`src/rtl/floo_axis_flit_unpacker.sv`:
```
`default_nettype none
// ============================================================================
// floo_axis_flit_unpacker : splits packed AXI-Stream beats into request and
// response flit FIFOs and tracks the far-end ready flags.
// Optional feature macro: FLOO_UNPACKER_STATS_EN (per-channel push counters).
// Revision: 1.0
// ============================================================================

module floo_axis_unpacker_fifo #(
   parameter int unsigned Width = 64,
   parameter int unsigned Depth = 4,
   localparam int unsigned PtrWidth = $clog2(Depth)
) (
   input  logic                clk_i,
   input  logic                rst_i,
   input  logic                push_i,
   input  logic [Width-1:0]    data_i,
   input  logic                pop_i,
   output logic [Width-1:0]    data_o,
   output logic [PtrWidth:0]   count_o
);

   logic [Width-1:0]    mem_q [Depth];
   logic [PtrWidth-1:0] wr_ptr_q, wr_ptr_d;
   logic [PtrWidth-1:0] rd_ptr_q, rd_ptr_d;
   logic [PtrWidth:0]   count_q, count_d;

   always_comb begin
      wr_ptr_d = wr_ptr_q;
      rd_ptr_d = rd_ptr_q;
      count_d  = count_q;
      if (push_i) begin
         wr_ptr_d = wr_ptr_q + 1'b1;
      end
      if (pop_i) begin
         rd_ptr_d = rd_ptr_q + 1'b1;
      end
      // A simultaneous push and pop leaves the occupancy unchanged.
      if (push_i && !pop_i) begin
         count_d = count_q + 1'b1;
      end else if (!push_i && pop_i) begin
         count_d = count_q - 1'b1;
      end
   end

   always_ff @(posedge clk_i) begin
      if (rst_i) begin
         wr_ptr_q <= '0;
         rd_ptr_q <= '0;
         count_q  <= '0;
      end else begin
         wr_ptr_q <= wr_ptr_d;
         rd_ptr_q <= rd_ptr_d;
         count_q  <= count_d;
      end
   end

   always_ff @(posedge clk_i) begin
      if (push_i) begin
         mem_q[wr_ptr_q] <= data_i;
      end
   end

   assign data_o  = mem_q[rd_ptr_q];
   assign count_o = count_q;

endmodule

module floo_axis_flit_unpacker #(
   parameter int unsigned ReqDataWidth = 64,
   parameter int unsigned RspDataWidth = 64,
   parameter int unsigned FifoDepth    = 4,
   localparam int unsigned TdataWidth  = 8 * ((ReqDataWidth + RspDataWidth + 4 + 7) / 8)
) (
   input  logic                    clk_i,
   input  logic                    rst_i,
   input  logic [TdataWidth-1:0]   axis_tdata_i,
   input  logic                    axis_tvalid_i,
   output logic                    axis_tready_o,
   output logic [ReqDataWidth-1:0] req_data_o,
   output logic                    req_valid_o,
   input  logic                    req_ready_i,
   output logic [RspDataWidth-1:0] rsp_data_o,
   output logic                    rsp_valid_o,
   input  logic                    rsp_ready_i,
`ifdef FLOO_UNPACKER_STATS_EN
   output logic [15:0]             stat_req_cnt_o,
   output logic [15:0]             stat_rsp_cnt_o,
`endif
   output logic                    remote_req_ready_o,
   output logic                    remote_rsp_ready_o
);

   localparam int unsigned CNT_W         = $clog2(FifoDepth) + 1;
   localparam int unsigned RSP_READY_BIT = 0;
   localparam int unsigned RSP_VALID_BIT = 1;
   localparam int unsigned RSP_DATA_LSB  = 2;
   localparam int unsigned REQ_READY_BIT = RspDataWidth + 2;
   localparam int unsigned REQ_VALID_BIT = RspDataWidth + 3;
   localparam int unsigned REQ_DATA_LSB  = RspDataWidth + 4;
   localparam int unsigned PAYLOAD_W     = ReqDataWidth + RspDataWidth + 4;
   localparam logic [CNT_W-1:0] FULL_CNT = CNT_W'(FifoDepth);

   logic                    w_accept;
   logic                    w_req_push, w_rsp_push;
   logic                    w_req_pop, w_rsp_pop;
   logic [CNT_W-1:0]        w_req_count, w_rsp_count;
   logic [ReqDataWidth-1:0] w_req_in;
   logic [RspDataWidth-1:0] w_rsp_in;
   logic                    remote_req_ready_q, remote_rsp_ready_q;

   if (TdataWidth > PAYLOAD_W) begin : g_pad
      logic pad_unused;
      assign pad_unused = ^axis_tdata_i[TdataWidth-1:PAYLOAD_W];
   end

   assign w_req_in = axis_tdata_i[REQ_DATA_LSB +: ReqDataWidth];
   assign w_rsp_in = axis_tdata_i[RSP_DATA_LSB +: RspDataWidth];

   // Outputs are forced low while reset is held so no stale flit can escape.
   assign axis_tready_o = !rst_i && (w_req_count < FULL_CNT) && (w_rsp_count < FULL_CNT);
   assign req_valid_o   = !rst_i && (w_req_count != '0);
   assign rsp_valid_o   = !rst_i && (w_rsp_count != '0);

   assign w_accept   = axis_tvalid_i && axis_tready_o;
   assign w_req_push = w_accept && axis_tdata_i[REQ_VALID_BIT];
   assign w_rsp_push = w_accept && axis_tdata_i[RSP_VALID_BIT];
   assign w_req_pop  = req_valid_o && req_ready_i;
   assign w_rsp_pop  = rsp_valid_o && rsp_ready_i;

   floo_axis_unpacker_fifo #(
      .Width (ReqDataWidth),
      .Depth (FifoDepth)
   ) i_req_fifo (
      .clk_i   (clk_i),
      .rst_i   (rst_i),
      .push_i  (w_req_push),
      .data_i  (w_req_in),
      .pop_i   (w_req_pop),
      .data_o  (req_data_o),
      .count_o (w_req_count)
   );

   floo_axis_unpacker_fifo #(
      .Width (RspDataWidth),
      .Depth (FifoDepth)
   ) i_rsp_fifo (
      .clk_i   (clk_i),
      .rst_i   (rst_i),
      .push_i  (w_rsp_push),
      .data_i  (w_rsp_in),
      .pop_i   (w_rsp_pop),
      .data_o  (rsp_data_o),
      .count_o (w_rsp_count)
   );

   always_ff @(posedge clk_i) begin
      if (rst_i) begin
         remote_req_ready_q <= 1'b0;
         remote_rsp_ready_q <= 1'b0;
      end else if (w_accept) begin
         remote_req_ready_q <= axis_tdata_i[REQ_READY_BIT];
         remote_rsp_ready_q <= axis_tdata_i[RSP_READY_BIT];
      end
   end

   assign remote_req_ready_o = remote_req_ready_q;
   assign remote_rsp_ready_o = remote_rsp_ready_q;

`ifdef FLOO_UNPACKER_STATS_EN
   logic [15:0] stat_req_q, stat_req_d;
   logic [15:0] stat_rsp_q, stat_rsp_d;

   // Saturating push counters.
   always_comb begin
      stat_req_d = stat_req_q;
      stat_rsp_d = stat_rsp_q;
      if (w_req_push && (stat_req_q != 16'hFFFF)) begin
         stat_req_d = stat_req_q + 16'd1;
      end
      if (w_rsp_push && (stat_rsp_q != 16'hFFFF)) begin
         stat_rsp_d = stat_rsp_q + 16'd1;
      end
   end

   always_ff @(posedge clk_i) begin
      if (rst_i) begin
         stat_req_q <= 16'd0;
         stat_rsp_q <= 16'd0;
      end else begin
         stat_req_q <= stat_req_d;
         stat_rsp_q <= stat_rsp_d;
      end
   end

   assign stat_req_cnt_o = stat_req_q;
   assign stat_rsp_cnt_o = stat_rsp_q;
`endif

endmodule
`default_nettype wire

```
`config.mk`:
```
export PLATFORM = asap7
export DESIGN_NAME = floo_axis_flit_unpacker
export DESIGN_NICKNAME = d
export VERILOG_FILES = /design/src/rtl/floo_axis_flit_unpacker.sv
export SDC_FILE = /design/constraint.sdc
export NUM_CORES = 1
export LEC_CHECK = 0
export BUFFER_PORTS_ARGS = -buffer_cell BUFx2_ASAP7_75t_R
export CAP_MARGIN = 20
export CORE_MARGIN = 1
export CORE_UTILIZATION = 30
export CORNER = TC
export CTS_CLUSTER_SIZE = 14
export DETAILED_ROUTE_END_ITERATION = 10
export HOLD_SLACK_MARGIN = 6.0
export PLACE_DENSITY_LB_ADDON = 0.12
export SETUP_SLACK_MARGIN = 30.0
export SKIP_CTS_REPAIR_TIMING = 1
export SLEW_MARGIN = 20
export SYNTH_ARGS = -nofsm -noshare
export SYNTH_HDL_FRONTEND = slang
export SYNTH_SLANG_ARGS = --single-unit
```
`constraint.sdc`:
```
# times in ps, capacitances in fF
create_clock -name clk_i -period 380 [get_ports clk_i]
set_clock_uncertainty 10 [all_clocks]
set_input_delay 76 -clock clk_i [delete_from_list [all_inputs] [get_ports clk_i]]
set_output_delay 76 -clock clk_i [all_outputs]
set_load 2 [all_outputs]
```
Word level (Yosys, flattened, before mapping)
Memory sizes are Yosys's and may differ from the RTL's. A register that Yosys moved wholly into a read port is not among the register bits.
Index checks and enable logic that the tools add are counted.
{"block": "classes", "n_mul": 0, "order_cmp": 2, "n_div": 0, "shifts": 0, "reduce_logical": 22, "n_mux": 12, "bitwise_logic": 0, "add_sub_neg": 8, "n_eq_ne": 0}
{"operator": "1-bit logical AND", "n": 13}
{"operator": "3-bit two-way mux", "n": 4}
{"operator": "2-bit by 1-bit adder with 2-bit output, second input constant", "n": 4}
{"operator": "2-bit two-way mux", "n": 4}
{"operator": "3-bit by 1-bit adder with 3-bit output, second input constant", "n": 2}
{"operator": "3-bit less-than comparator, second input constant", "n": 2}
{"operator": "3-bit nonzero test", "n": 2}
{"operator": "3-bit by 1-bit subtractor with 3-bit output, second input constant", "n": 2}
{"operator": "1-bit logical NOT", "n": 5}
{"operator": "1-bit two-way mux", "n": 4}
{"operator": "2-bit nonzero test", "n": 2}
{"block": "totals", "mem_bits_ro": 0, "latchBits": 0, "out_inout_bits": 133, "in_bits": 141, "memories": 2, "ramBits": 512, "register_bits": 16, "wordCells": 54}
{"name": "i_req_fifo.mem_q", "depth": 4, "width": 64, "read_ports": 1, "rd_ports_with_merged_regs": 1, "write_ports": 1, "line_no": "23", "source": "logic [Width-1:0] mem_q [Depth];"}
{"name": "i_rsp_fifo.mem_q", "depth": 4, "width": 64, "read_ports": 1, "rd_ports_with_merged_regs": 1, "write_ports": 1, "line_no": "23"}

Longest topological paths before layout
Gate-level depths: netlist of the first run.
{"block": "depth", "ltp_word": 9, "depth_mapped": 8, "mapped_depth_nobuf": 8}

Cells and area by module
From an unflattened synthesis of the first run, not the netlist that was laid out.
{"block": "unflattened", "cells_unflattened": 2746, "area_unflattened_um2": 358.624}
{"module": "floo_axis_unpacker_fifo", "area_each_um2": 178.036, "instances": 2, "cells_per_inst": 1361, "seq_area_each_um2": 77.274}
{"module": "floo_axis_flit_unpacker", "area_each_um2": 2.552, "instances": 1, "cells_per_inst": 24, "seq_area_each_um2": 0.583}

Worst setup path before layout of the first run
Ideal clock, no wire load.
{"block": "synth_timing", "path_kind": "input port to flip-flop", "start": "input rst_i", "end": "register i_req_fifo.count_q[2] (netlist: i_req_fifo.count_o[2])", "t_arrival_ps": 300.0, "path_slack_ps": 49.5, "path_buffers": 1, "path_stages": 8, "t_required_ps": 349.5, "setup_ps": 20.5, "cell_sequence": "BUFx2 -> OR3x1 -> NAND2x1 -> FAx1 -> AND3x1 -> OR2x2 -> OA211x2 -> NOR2x1"}
{"block": "synth_between", "elab_chain_cells": 8, "word_cells_on_any_way": 13, "cone_classes": "mux (1); reduce/logical (12)"}
{"element": "from (decl)", "line_no": "76", "source": "input logic rst_i,"}
{"element": "1-bit logical NOT", "line_no": "121, 122"}
{"element": "1-bit logical AND (2 in series)", "line_no": "121", "source": "assign axis_tready_o = !rst_i && (w_req_count < FULL_CNT) && (w_rsp_count < FULL_CNT);"}
{"element": "1-bit logical AND", "line_no": "125", "source": "assign w_accept = axis_tvalid_i && axis_tready_o;"}
{"element": "1-bit logical AND", "line_no": "126", "source": "assign w_req_push = w_accept && axis_tdata_i[REQ_VALID_BIT];"}
{"element": "1-bit logical NOT", "line_no": "41", "source": "end else if (!push_i && pop_i) begin"}
{"element": "1-bit logical AND", "line_no": "41"}
{"element": "2-bit nonzero test (no source line)"}
{"element": "to (signal assigned)", "line_no": "54", "source": "count_q <= count_d;"}
{"element": "to (decl)", "line_no": "26", "source": "logic [PtrWidth:0] count_q, count_d;"}
Several ways; a longest one is shown, not always the timed one.
A chain may end at the register's enable or synchronous reset.

==> results by stage, run 1 <==
Global routing:
- The maximum number of pins on one net before global-route repair is 89.
- The aggregate global-route resource usage is 0.0722.
- The number of global-route vias before repair is 21700.
- After global routing the overflow that remains totals 0.
- The first global-routing pass estimated 12000 µm of wire.

Floorplan:
- 274 I/O pins were placed.
- Row generation in the floorplan step produced 125 rows.
- The initial core utilization is 0.302.
- The floorplan die area is 1290 µm².
- The vertical die dimension is 35.9 µm.
- The area of the core is 1140 µm².
- The die extent in x is 35.9 µm.

Synth:
- In this run the cell area of the synthesized design comes to 346 µm².
- The net count after synthesis is 2899.
- The count of mapped cells out of synthesis is 2757.
- The flop and latch count out of synthesis is 532.
- For this run, the number of Yosys warnings is 1.
- The count of unique library cells instantiated by Yosys is 28.
- In this run the mean area of a mapped cell was 0.125 µm².
- The sequential-to-total area share from yosys stat is 0.449.

Detailed routing:
- The number of routed nets with antenna violations is 0.
- After detailed routing, the number of remaining DRC violations is 0.
- The DRC marker count from the first detailed-route iteration is 389.
- The first-pass iteration count of the detailed router is 4.
- The sum of routed wire length over all layers is 8650 µm.
- Dividing the detail-routed wire length by the instance count gives 2.42 µm.
- After detailed routing, the number of vias per cell comes to 6.98.
- The routed layout has 24900 vias.

Final layout:
- Relative to the synthesized area, the layout overhead comes to 18.5%.
- The layout net count is 3392.
- After routing the design area is 410 µm².
- In the final layout, the share of cells above drive strength 1 is 0.310.
- Leaving out fill and tap cells, the most frequent cell in the layout is AO21x1.
- In the layout the commonest cells are AO21x1, DFFHQNx1, BUFx2.
- The share of the core filled with cells is 0.358.
- The number of antenna cells inserted is 0.
- After filler insertion, the fill cell instance count of the layout stands at 5380.

Critical path:
- The worst register-to-register path begins at i_req_fifo.count_o[2]$_SDFFE_PP0P_.
- The start-to-end type of the worst setup path is reg2out.
- The worst setup path is captured at an output port.
- The longest individual stage delay on the worst path is 80 ps.
- STA puts the critical path data arrival time at 343 ps.
- STA puts the critical path data required time at 294 ps.
- The kind of cell adding the most delay to the critical path is buffers and inverters.
- The slowest stage of the critical path is the DFFHQNx3 cell.
- The highest fanout seen on the critical path is 44.
- The critical path goes through BUFx4f -> BUFx16f -> NAND2x1 -> OA211x2 -> AO21x1 -> BUFx2.
- The number of buffers and inverters on the critical path is 3.
- The startpoint type of the worst setup path is a flip-flop.

Power:
- The leakage dissipation is 396 nW.
- IR analysis of the VDD net gives a maximum drop of 4.09 mV.
- The power per cell area is 12400 nW/µm².
- The completed layout was analyzed and its total power is 0.00506 W.

Clocking:
- For this design, the sink count on the clock tree is 532.
- After clock tree synthesis, the clock-pin slew on the worst setup and hold paths is 14 ps.
- The clock tree from TritonCTS is done.
- TritonCTS created 43 clock buffers.
- The maximum level of the CTS H-tree is 2.
- The maximum root-to-sink buffer count is 3.
- The worst-skew pair later-pin latency is 98 ps.
- The root buffer cell chosen for the clock tree is BUFx8.

Placement:
- The count of buffers added on input and output ports is 269.
- The pre-CTS setup slack is 11.7 ps.
- In this run the cell area measured after placement is 367 µm².
- Detailed placement finished with a half-perimeter wire length of 5050 µm.
- The congestion estimate from routability-driven global placement came to 0.534.

Min path:
- The worst min-delay path class is in2reg.
- The worst min-delay path startpoint is axis_tdata_i[75].

STA:
- Adding up every negative setup slack in the final design gives -4942 ps.
- The worst pin sits at a relative slew slack of 0.513.
- Setup repair after global routing could not meet its margin everywhere.
- The total count of hold-check failures in the final report was 0.
- The max-slew violation count is 0.
- After layout, the worst setup slack is -48.8 ps.
- The count of final setup violators is 128.
- Timing would allow up to 2330 MHz.
- In the finished design, the share of the clock period the worst path needs comes to 1.13.
- The final critical delay including setup and external delays is 429 ps.
- At the pin with the least slew margin, the transition time is 156 ps.

Job:
- Max-cap violations in this run came to 0.

Status:
- The final reports fail on setup timing.
- The flow ran to the end, but the final reports show violations.
==> metal layers <==
| layer | GRT usage | vias to the layer above | wire length, µm |
|---|---|---|---|
| M1 | - | 9982 | - |
| M7 | 0 | - | 0 |
| M3 | 0.144 | 1071 | 4160 |
| M2 | 0.162 | 13600 | 3610 |
| M6 | 0 | 0 | 0 |
| M4 | 0.0239 | 230 | 607 |
| M5 | 0.0236 | 2 | 272 |
==> power by group <==
group	leakage, nW	switching, W	internal, W
clock	21.4	0.000603	0.000749
combinational	256	0.000536	0.000750
sequential	119	0.000225	0.00220
total	396	0.00136	0.00370
==> layout make-up <==
class                   instances  area (µm²)  area share
clock buffers                  51        13.6      0.0333
clock inverters                 1       0.146    0.000356
inverters                     275        12.1      0.0295
multi-input cells            1737         160       0.390
flip-flops and latches        532         155       0.379
well taps                     313        9.13      0.0223
repair buffers                661        59.6       0.146
==> metrics by stage <==
stage | hold WS [ps] | std cells
after floorplan | 53.8 | 2757
after detailed placement | 53.4 | 3210
after CTS | -17.6 | 3262
final | 13.3 | 3570
after global placement | 53.7 | 3210
after global routing | 5.63 | 3570
==> registers in the layout, indices dropped and copies added, names as in the netlist, 2 cells and up, named ones only <==
signal               cells
i_req_fifo.wr_ptr_q      2
i_req_fifo.count_o       3
i_rsp_fifo.rd_ptr_q      2
i_rsp_fifo.count_o       3
i_rsp_fifo.mem_q       256
i_rsp_fifo.wr_ptr_q      2
i_req_fifo.mem_q       256
i_req_fifo.rd_ptr_q      2
==> cell usage after synthesis <==
cell,instances,area [µm²]
AO21x1,643,56.2
DFFHQNx1,532,155
NOR2x1,453,39.6
INVx1,274,12.0
NAND2x1,263,23.0
BUFx2,150,10.9
OA211x2,133,15.5
OA21x2,131,13.4
AND4x1,65,6.63
BUFx3,31,2.71
BUFx6f,18,2.62
AND3x1,11,0.962
OR3x1,11,0.962
AND2x2,7,0.612
BUFx12f,7,1.84
BUFx4f,7,0.816
XNOR2x2,4,0.642
AND5x1,2,0.233
AOI21x1,2,0.233
OAI21x1,2,0.233
OR2x2,2,0.175
OR4x1,2,0.204
XOR2x2,2,0.321
FAx1,1,0.204
INVx2,1,0.0583
NAND2x2,1,0.146
OR3x2,1,0.102
OR5x1,1,0.117
==> path summary, 6_finish.rpt <==
| kind | end | slack (ps) | depth (start not counted) |
|---|---|---|---|
| min reg2reg | i_rsp_fifo.mem_q[0][25]$_DFFE_PP_ | 55 | 2 |
| min | i_req_fifo.mem_q[3][7]$_DFFE_PP_ | 13 | 3 |
| max | rsp_data_o[42] | -49 | 6 |
| max reg2reg | i_req_fifo.count_o[2]$_SDFFE_PP0P_ | 48 | 8 |
==> worst reg2reg max path, stage by stage (launching register included) <==
cell	delay (ps)
DFFHQNx2	75
AND3x1	28
OR3x1	50
NAND2x1	30
FAx1	34
AND3x1	26
OR2x2	22
OA211x2	36
NOR2x1	11
==> logic make-up after synthesis <==
group	Yosys count	synth area share
buffers and inverters	488	0.0896
AOI/OAI and AO/OA	911	0.248
xor gates and xnor gates	6	0.00278
DFF	532	0.449
adders and majority gates	1	0.000591
and+or+nand+nor	819	0.211
Power figures use the tool's default switching activity.
==> run 2: changes to the inputs <==
--- a/config.mk
+++ b/config.mk
@@ -12,6 +12,8 @@
 export CORNER = TC
 export CTS_CLUSTER_SIZE = 14
 export DETAILED_ROUTE_END_ITERATION = 10
+export GPL_ROUTABILITY_DRIVEN = 0
+export GPL_TIMING_DRIVEN = 0
 export HOLD_SLACK_MARGIN = 6.0
 export PLACE_DENSITY_LB_ADDON = 0.12
 export SETUP_SLACK_MARGIN = 30.0
==> run 2 against run 1 <==
The flow still finishes with violations (setup timing). Critical path depth stayed put. Wire length is 14% higher. Via count is 4.5% higher. Non-clock buffer count is 112 higher. Critical endpoint is now rsp_data_o[39]. Largest power group unchanged.
==> results by stage, run 2 (same netlist as run 1, synthesis figures left out) <==
Floorplan:
- The number of top-level design ports was 274 (unchanged).
- The vertical die dimension came to 35.9 µm (unchanged).
- The number of rows created at floorplan came to 125 (unchanged).
- The die extent in x is 35.9 µm (unchanged).
- The floorplan die area is 1290 µm² (unchanged).
- The initial core utilization is 0.302 (unchanged).
- The area of the core is 1140 µm² (unchanged).

Final layout:
- Leaving out fill and tap cells, the most frequent cells in the layout are AO21x1, BUFx2, DFFHQNx1.
- The share of layout cells above drive strength 1 is 0.331 (+0.0209).
- The layout net count was 3504 (+3.3%).
- The number of antenna cells inserted is 0 (unchanged).
- The area growth from synthesis to layout is 21.4%.
- The largest registers in the layout are i_req_fifo.mem_q: 256 flops, i_rsp_fifo.mem_q: 256 flops.
- The most common cell after layout, fill and taps aside is AO21x1.

Critical path:
- The endpoint type of the worst setup path is an output port.
- The longest individual stage delay on the worst path was 52 ps (-28 ps).
- The depth of the worst register-to-register path came to 5 (-3).
- The required time reported for the critical path endpoint came to 294 ps (about the same).
- Walking the worst path, the cells encountered are BUFx6f -> BUFx4f -> BUFx4f -> AO21x1 -> AO21x1 -> BUFx2.
- The critical register-to-register path endpoint is i_rsp_fifo.mem_q[3][27]$_DFFE_PP_.
- The startpoint type of the worst setup path is a flip-flop.
- The data arrival time of the critical path is 331 ps (-12 ps).
- The reg-to-reg setup timing slack is 49 ps (about the same).
- The highest fanout seen on the critical path came to 10 (-77%).
- The startpoint identified for the worst register-to-register timing path is i_req_fifo.count_o[2]$_SDFFE_PP0P_.
- The start-to-end type of the worst setup path is reg2out.
- The highest-delay cell along the critical path is DFFHQNx1.

Power:
- The power per cell area is 12200 nW/µm² (-1.2%).
- The total power is 0.00512 W (+1.2%).
- The leakage dissipation is 415 nW (+4.8%).
- The largest voltage drop on the vdd net was 4.03 mV (-1.4%).

STA:
- The timing-limited maximum frequency is 2400 MHz (+2.9%).
- The worst hold margin is 12.2 ps (-1.07 ps).
- The final critical-path share of the clock period is 1.10 (-0.0321).
- The final critical delay including setup and external delays came to 417 ps (-12.2 ps).
- The count of final setup violators is 128 (unchanged).
- The final worst slack is -36.6 ps (+12.2 ps).
- The worst slew margin relative to its limit was 0.746 (+0.232).
- The total count of hold-check failures in the final report was 0 (unchanged).
- The worst-margin pin slew is 81.4 ps (-74.3 ps).
- Setup repair after global routing could not meet its margin everywhere.
- The sum of negative setup slack is -3665 ps (+1276 ps).
- The max-slew violation count came to 0 (unchanged).

Clocking:
- The register clock-pin slew on the reported worst setup and hold paths is 13 ps (about the same).
- The number of clock buffers inserted by TritonCTS is 43 (unchanged).
- The clock sink count is 532 (unchanged).
- The clock root buffer is BUFx8.
- The maximum root-to-sink buffer count is 3 (unchanged).
- The worst-skew pair later-pin latency is 101 ps (+3 ps).
- The maximum level of the CTS H-tree was 2 (unchanged).
- The clock tree from TritonCTS is done.

Job:
- The max-cap violation count came to 0 (unchanged).

Status:
- The checks that failed: setup timing.
- The run finished, with violations left.

Detailed routing:
- The sum of routed wire length over all layers came to 9830 µm (+14%).
- The DRC marker count from the first detailed-route iteration is 489 (+26%).
- The first-pass iteration count of the detailed router is 4 (unchanged).
- The M2 layer wirelength in the final routing is 4090 µm (+13%).
- The number of DRC violations after detailed routing is 0 (unchanged).
- The average wire length per cell after detail routing is 2.67 µm (+10%).
- The total vias in the final route is 26000 (+4.5%).
- The number of routed nets with antenna violations is 0 (unchanged).
- The routed wire length on M3 came to 4720 µm (+14%).
- The via-per-instance ratio came to 7.08 (+1.4%).
- The M4 routed wirelength is 683 µm (+13%).

Min path:
- The worst hold path terminates at i_req_fifo.mem_q[1][15]$_DFFE_PP_.
- The number of instances on the worst hold path is 3 (unchanged).
- The startpoint identified for the worst hold timing path is axis_tdata_i[83].
- The worst min-delay path class is in2reg.

Global routing:
- The number of global-route vias before repair was 23200 (+6.7%).
- The maximum number of pins on one net before global-route repair was 15 (-83%).
- The first-pass GRT wire length was 13800 µm (+15%).
- The aggregate global-route resource usage was 0.0856 (+0.0134).
- The total grt overflow is 0 (unchanged).

Placement:
- The half-perimeter wire length after placement came to 6700 µm (+33%).
- The count of buffers from port buffering is 269 (unchanged).
run 2: cell count changes in the layout (fill, tap and decap cells not counted), sizes merged:
cell     before  now
BUF         712  817
CKINVDC       0    1
run 2: final cells by class:
type / count / area, µm²
tap: 313 / 9.13
multi-input combinational: 1737 / 160
clock buffer: 44 / 13.4
clock inverter: 2 / 0.525
inverter: 275 / 12.1
fill: 5562 / 725
timing repair buffer: 560 / 44.2
sequential: 532 / 155
buffer: 213 / 25.3
run 2: how the worst max path moves through the flow:
stage          depth (start not counted)                                 end  startpoint  slack, ps
6_report                               6                      rsp_data_o[39]   flip-flop        -37
5_1_grt                                6                      rsp_data_o[38]   flip-flop        -54
4_1_cts                                7                       req_data_o[9]   flip-flop       -101
3_5_place_dp                           7   i_rsp_fifo.mem_q[3][27]$_DFFE_PP_       rst_i        -14
3_3_place_gp                           7    i_rsp_fifo.mem_q[3][7]$_DFFE_PP_       rst_i        -10
2_1_floorplan                          8  i_req_fifo.count_o[2]$_SDFFE_PP0P_       rst_i         50
run 2: routing by layer:
| metal | share of wire | track usage | up-vias |
|---|---|---|---|
| M1 | - | - | 10200 |
| M2 | 0.42 | 0.200 | 14300 |
| M3 | 0.48 | 0.168 | 1262 |
| M4 | 0.070 | 0.0243 | 239 |
| M5 | 0.033 | 0.0258 | 2 |
| M6 | 0 | 0 | 2 |
| M7 | 0 | 0 | - |
run 2: worst max-delay path, delay by kind of cell, from the launching register on:
family | cells | cell delay [ps]
DFF | 1 | 52
buffers and inverters | 4 | 119
AOI/OAI and AO/OA | 2 | 53
run 2: per-stage QoR:
step / util / cell area [µm²] / setup slack (ps) / cells
after global placement: 0.327 / 374 / -9.91 / 3339
after global routing: 0.367 / 420 / -54.4 / 3676
after CTS: 0.339 / 388 / -101 / 3385
final: 0.367 / 420 / -36.6 / 3676
after detailed placement: 0.327 / 374 / -13.6 / 3339
after floorplan: - / 346 / 49.5 / 2757
run 2: where the power goes:
part           total (W)  switching, W  internal [W]
combinational    0.00133      0.000552      0.000778
sequential       0.00243      0.000226       0.00220
clock            0.00137      0.000618      0.000750
==> run 3: changes to the inputs <==
==> constraint.sdc (replaced) <==
# times in ps, capacitances in fF
create_clock -name clk_i -period 490 [get_ports clk_i]
set_clock_uncertainty 10 [all_clocks]
set_input_delay 98 -clock clk_i [delete_from_list [all_inputs] [get_ports clk_i]]
set_output_delay 98 -clock clk_i [all_outputs]
set_load 2 [all_outputs]
==> run 3 against run 2 <==
The run now ends clean. Critical path depth increased by 1. Total power down 24%. Wire length decreased by 4.4%. Worst hold slack better by 2.1 ps. Global-route usage stayed put. Clock-buffer cell count unchanged. Final cell count fell by 7.0%. Via count decreased by 5.2%. Clock power down 23%. Non-clock buffer count down 259. Critical endpoint is now rsp_data_o[35]. Largest power group unchanged.
==> results by stage, run 3 (same netlist as run 1, synthesis figures left out) <==
Status:
- The run finished with clean final reports.

Critical path:
- The kind of cell adding the most delay to the critical path is buffers and inverters.
- By startpoint and endpoint, the worst setup path is classified as reg2out.
- The worst register-to-register path begins at i_req_fifo.count_o[2]$_SDFFE_PP0P_.
- The critical path goes through BUFx3 -> BUFx12f -> BUFx12f -> NAND2x1 -> OA211x2 -> AO21x1 -> BUFx2.
- The most common cell type on the critical path is BUFx12f.
- The number of buffers and inverters on the critical path is 4 (unchanged).
- The longest individual stage delay on the worst path is 49 ps (-3 ps).
- The startpoint type of the worst setup path is a flip-flop.
- The data arrival time of the critical path is 334 ps (+3 ps).
- The highest fanout seen on the critical path is 10 (unchanged).
- For this design, the slowest cell found on the critical path is DFFHQNx1.
- The endpoint type of the worst setup path is an output port.
- The required time reported for the critical path endpoint is 382 ps (+88 ps).

Power:
- The switching share of power is 0.273 (+0.000617).
- The internal power contribution is 0.00284 W (-24%).
- The leakage dissipation is 372 nW (-10%).
- The proportion of power drawn by the clock network is 0.271 (+0.004).
- The share of power burned in registers came to 0.481 (+0.008).
- The largest voltage drop on the vdd net came to 3.12 mV (-23%).
- The power per cell area is 9930 nW/µm² (-19%).
- The switching component of the power came to 0.00107 W (-24%).
- The total power is 0.00391 W (-24%).
- The combinational fraction of design power is 0.247 (-0.013).

Placement:
- The half-perimeter wire length after placement is 6700 µm (unchanged).
- The number of cells in the design after placement was 3339 (unchanged).
- The count of buffers from port buffering is 269 (unchanged).

STA:
- The total count of hold-check failures in the final report is 0 (unchanged).
- The timing-limited maximum frequency is 2260 MHz.
- The worst slew margin relative to its limit is 0.751 (+0.00528).
- The max-slew violation count was 0 (unchanged).
- The worst path in the final design needs a cycle of 442 ps, including I/O delays and setup.
- Dividing the final minimum period by the clock period gives 0.902.
- The count of final setup violators is 0 (-100%).
- The worst-margin pin slew is 79.7 ps (-1.69 ps).
- Setup repair after global routing left no endpoint under its margin.

Floorplan:
- The initial core utilization is 0.302 (unchanged).
- The vertical die dimension is 35.9 µm (unchanged).
- The number of top-level design ports was 274 (unchanged).
- The area of the core is 1140 µm² (unchanged).
- The die extent in x was 35.9 µm (unchanged).
- The floorplan die area was 1290 µm² (unchanged).
- The number of rows created at floorplan is 125 (unchanged).

Clocking:
- The worst-skew pair later-pin latency is 101 ps (about the same).
- The clock tree from TritonCTS is done.
- The tree is rooted in a BUFx8.
- The maximum level of the CTS H-tree came to 2 (unchanged).
- The register clock-pin slew on the reported worst setup and hold paths came to 14 ps (about the same).
- The clock sink count came to 532 (unchanged).
- The maximum root-to-sink buffer count is 3 (unchanged).
- The number of clock buffers inserted by TritonCTS came to 43 (unchanged).

Global routing:
- The number of global-route vias before repair is 23200 (unchanged).
- The aggregate global-route resource usage is 0.0856 (unchanged).
- The total grt overflow is 0 (unchanged).
- The maximum number of pins on one net before global-route repair is 15 (unchanged).
- The first-pass GRT wire length was 13800 µm (unchanged).

Final layout:
- The relative area change from synthesis to final layout is 13.9%.
- The top cell types in the final layout, fill and taps aside, are AO21x1, DFFHQNx1, NOR2x1.
- The final standard cell count with taps included and fillers excluded was 3417 (-7.0%).
- The footprint of the multi-input gates is 160 µm² (-0.25%).
- The layout net count is 3245 (-7.4%).
- The share of the core filled with cells is 0.344 (-0.0229).
- The most common cell after layout, fill and taps aside is AO21x1.
- The share of layout cells above drive strength 1 came to 0.272 (-0.0587).
- The number of inserted filler cells in the final layout was 5449 (-2.0%).
- The number of antenna cells inserted is 0 (unchanged).
- The largest registers in the layout are i_req_fifo.mem_q: 256 flops, i_rsp_fifo.mem_q: 256 flops.
- The sequential cell area was 155 µm² (about the same).

Detailed routing:
- The number of DRC violations after detailed routing came to 0 (unchanged).
- The average wire length per cell after detail routing is 2.75 µm (+2.9%).
- The number of routed nets with antenna violations was 0 (unchanged).
- The via-per-instance ratio was 7.22 (+2.0%).
- The sum of routed wire length over all layers is 9400 µm (-4.4%).
- The DRC marker count from the first detailed-route iteration is 475 (-2.9%).
- The total vias in the final route came to 24700 (-5.2%).
- The first-pass iteration count of the detailed router was 4 (unchanged).

Min path:
- In this run the worst hold path is classified as in2reg.
- The worst hold path begins at axis_tdata_i[81].

Job:
- The max-cap violation count was 0 (unchanged).
[run 3: cell types whose count changed in the layout (fill, tap and decap cells not counted), moves of 3 or more]
cell,delta
NAND2x2,-4
BUFx2,-157
AO21x1,+3
BUFx3,-67
AO21x2,-3
NAND2x1,+4
BUFx12f,-29
BUFx6f,-5
[run 3: routing by layer]
metal	global-route usage	routed length, µm	vias up
M3	0.168	4340	1170
M4	0.0243	666	232
M5	0.0258	412	6
M1	-	-	9682
M2	0.200	3970	13600
M6	0	0	2
M7	0	0	-
[run 3: cell type report]
| type | instances | share of cell area |
|---|---|---|
| flip-flops and latches | 532 | 0.394 |
| multi-input cells | 1737 | 0.405 |
| repair buffers | 301 | 0.0557 |
| inverters | 275 | 0.0307 |
| plain buffers | 213 | 0.0555 |
| clock buffers | 44 | 0.0340 |
| clock inverters | 2 | 0.00133 |
| well taps | 313 | 0.0232 |
[run 3: worst paths after layout]
kind | endpoint | slack (ps) | cells past startpoint
hold reg to reg | i_rsp_fifo.mem_q[0][22]$_DFFE_PP_ | 55 | 2
hold / removal | i_req_fifo.mem_q[3][13]$_DFFE_PP_ | 14 | 2
setup reg to reg | i_rsp_fifo.mem_q[3][27]$_DFFE_PP_ | 150 | 5
setup / recovery | rsp_data_o[35] | 48 | 7
[run 3: through the flow]
step	setup WS (ps)	area, µm²	setup TNS [ps]	hold slack (ps)
after global placement	78.1	374	0	55.1
after global routing	28.5	394	0	6.03
final	48.3	394	0	14.3
after CTS	-12.6	388	-87.4	3.48
after floorplan	138	346	0	53.8
after detailed placement	74.4	374	0	55.1
[run 3: power by group through the flow]
stage | combinational, W | clock (W) | sequential, W
final | 0.000967 | 0.00106 | 0.00188
after global routing | 0.00102 | 0.00112 | 0.00189
after detailed placement | 0.000965 | 0 | 0.00191
after floorplan | 0.000738 | 0 | 0.00190
after CTS | 0.000970 | 0.00108 | 0.00188
after global placement | 0.000957 | 0 | 0.00191
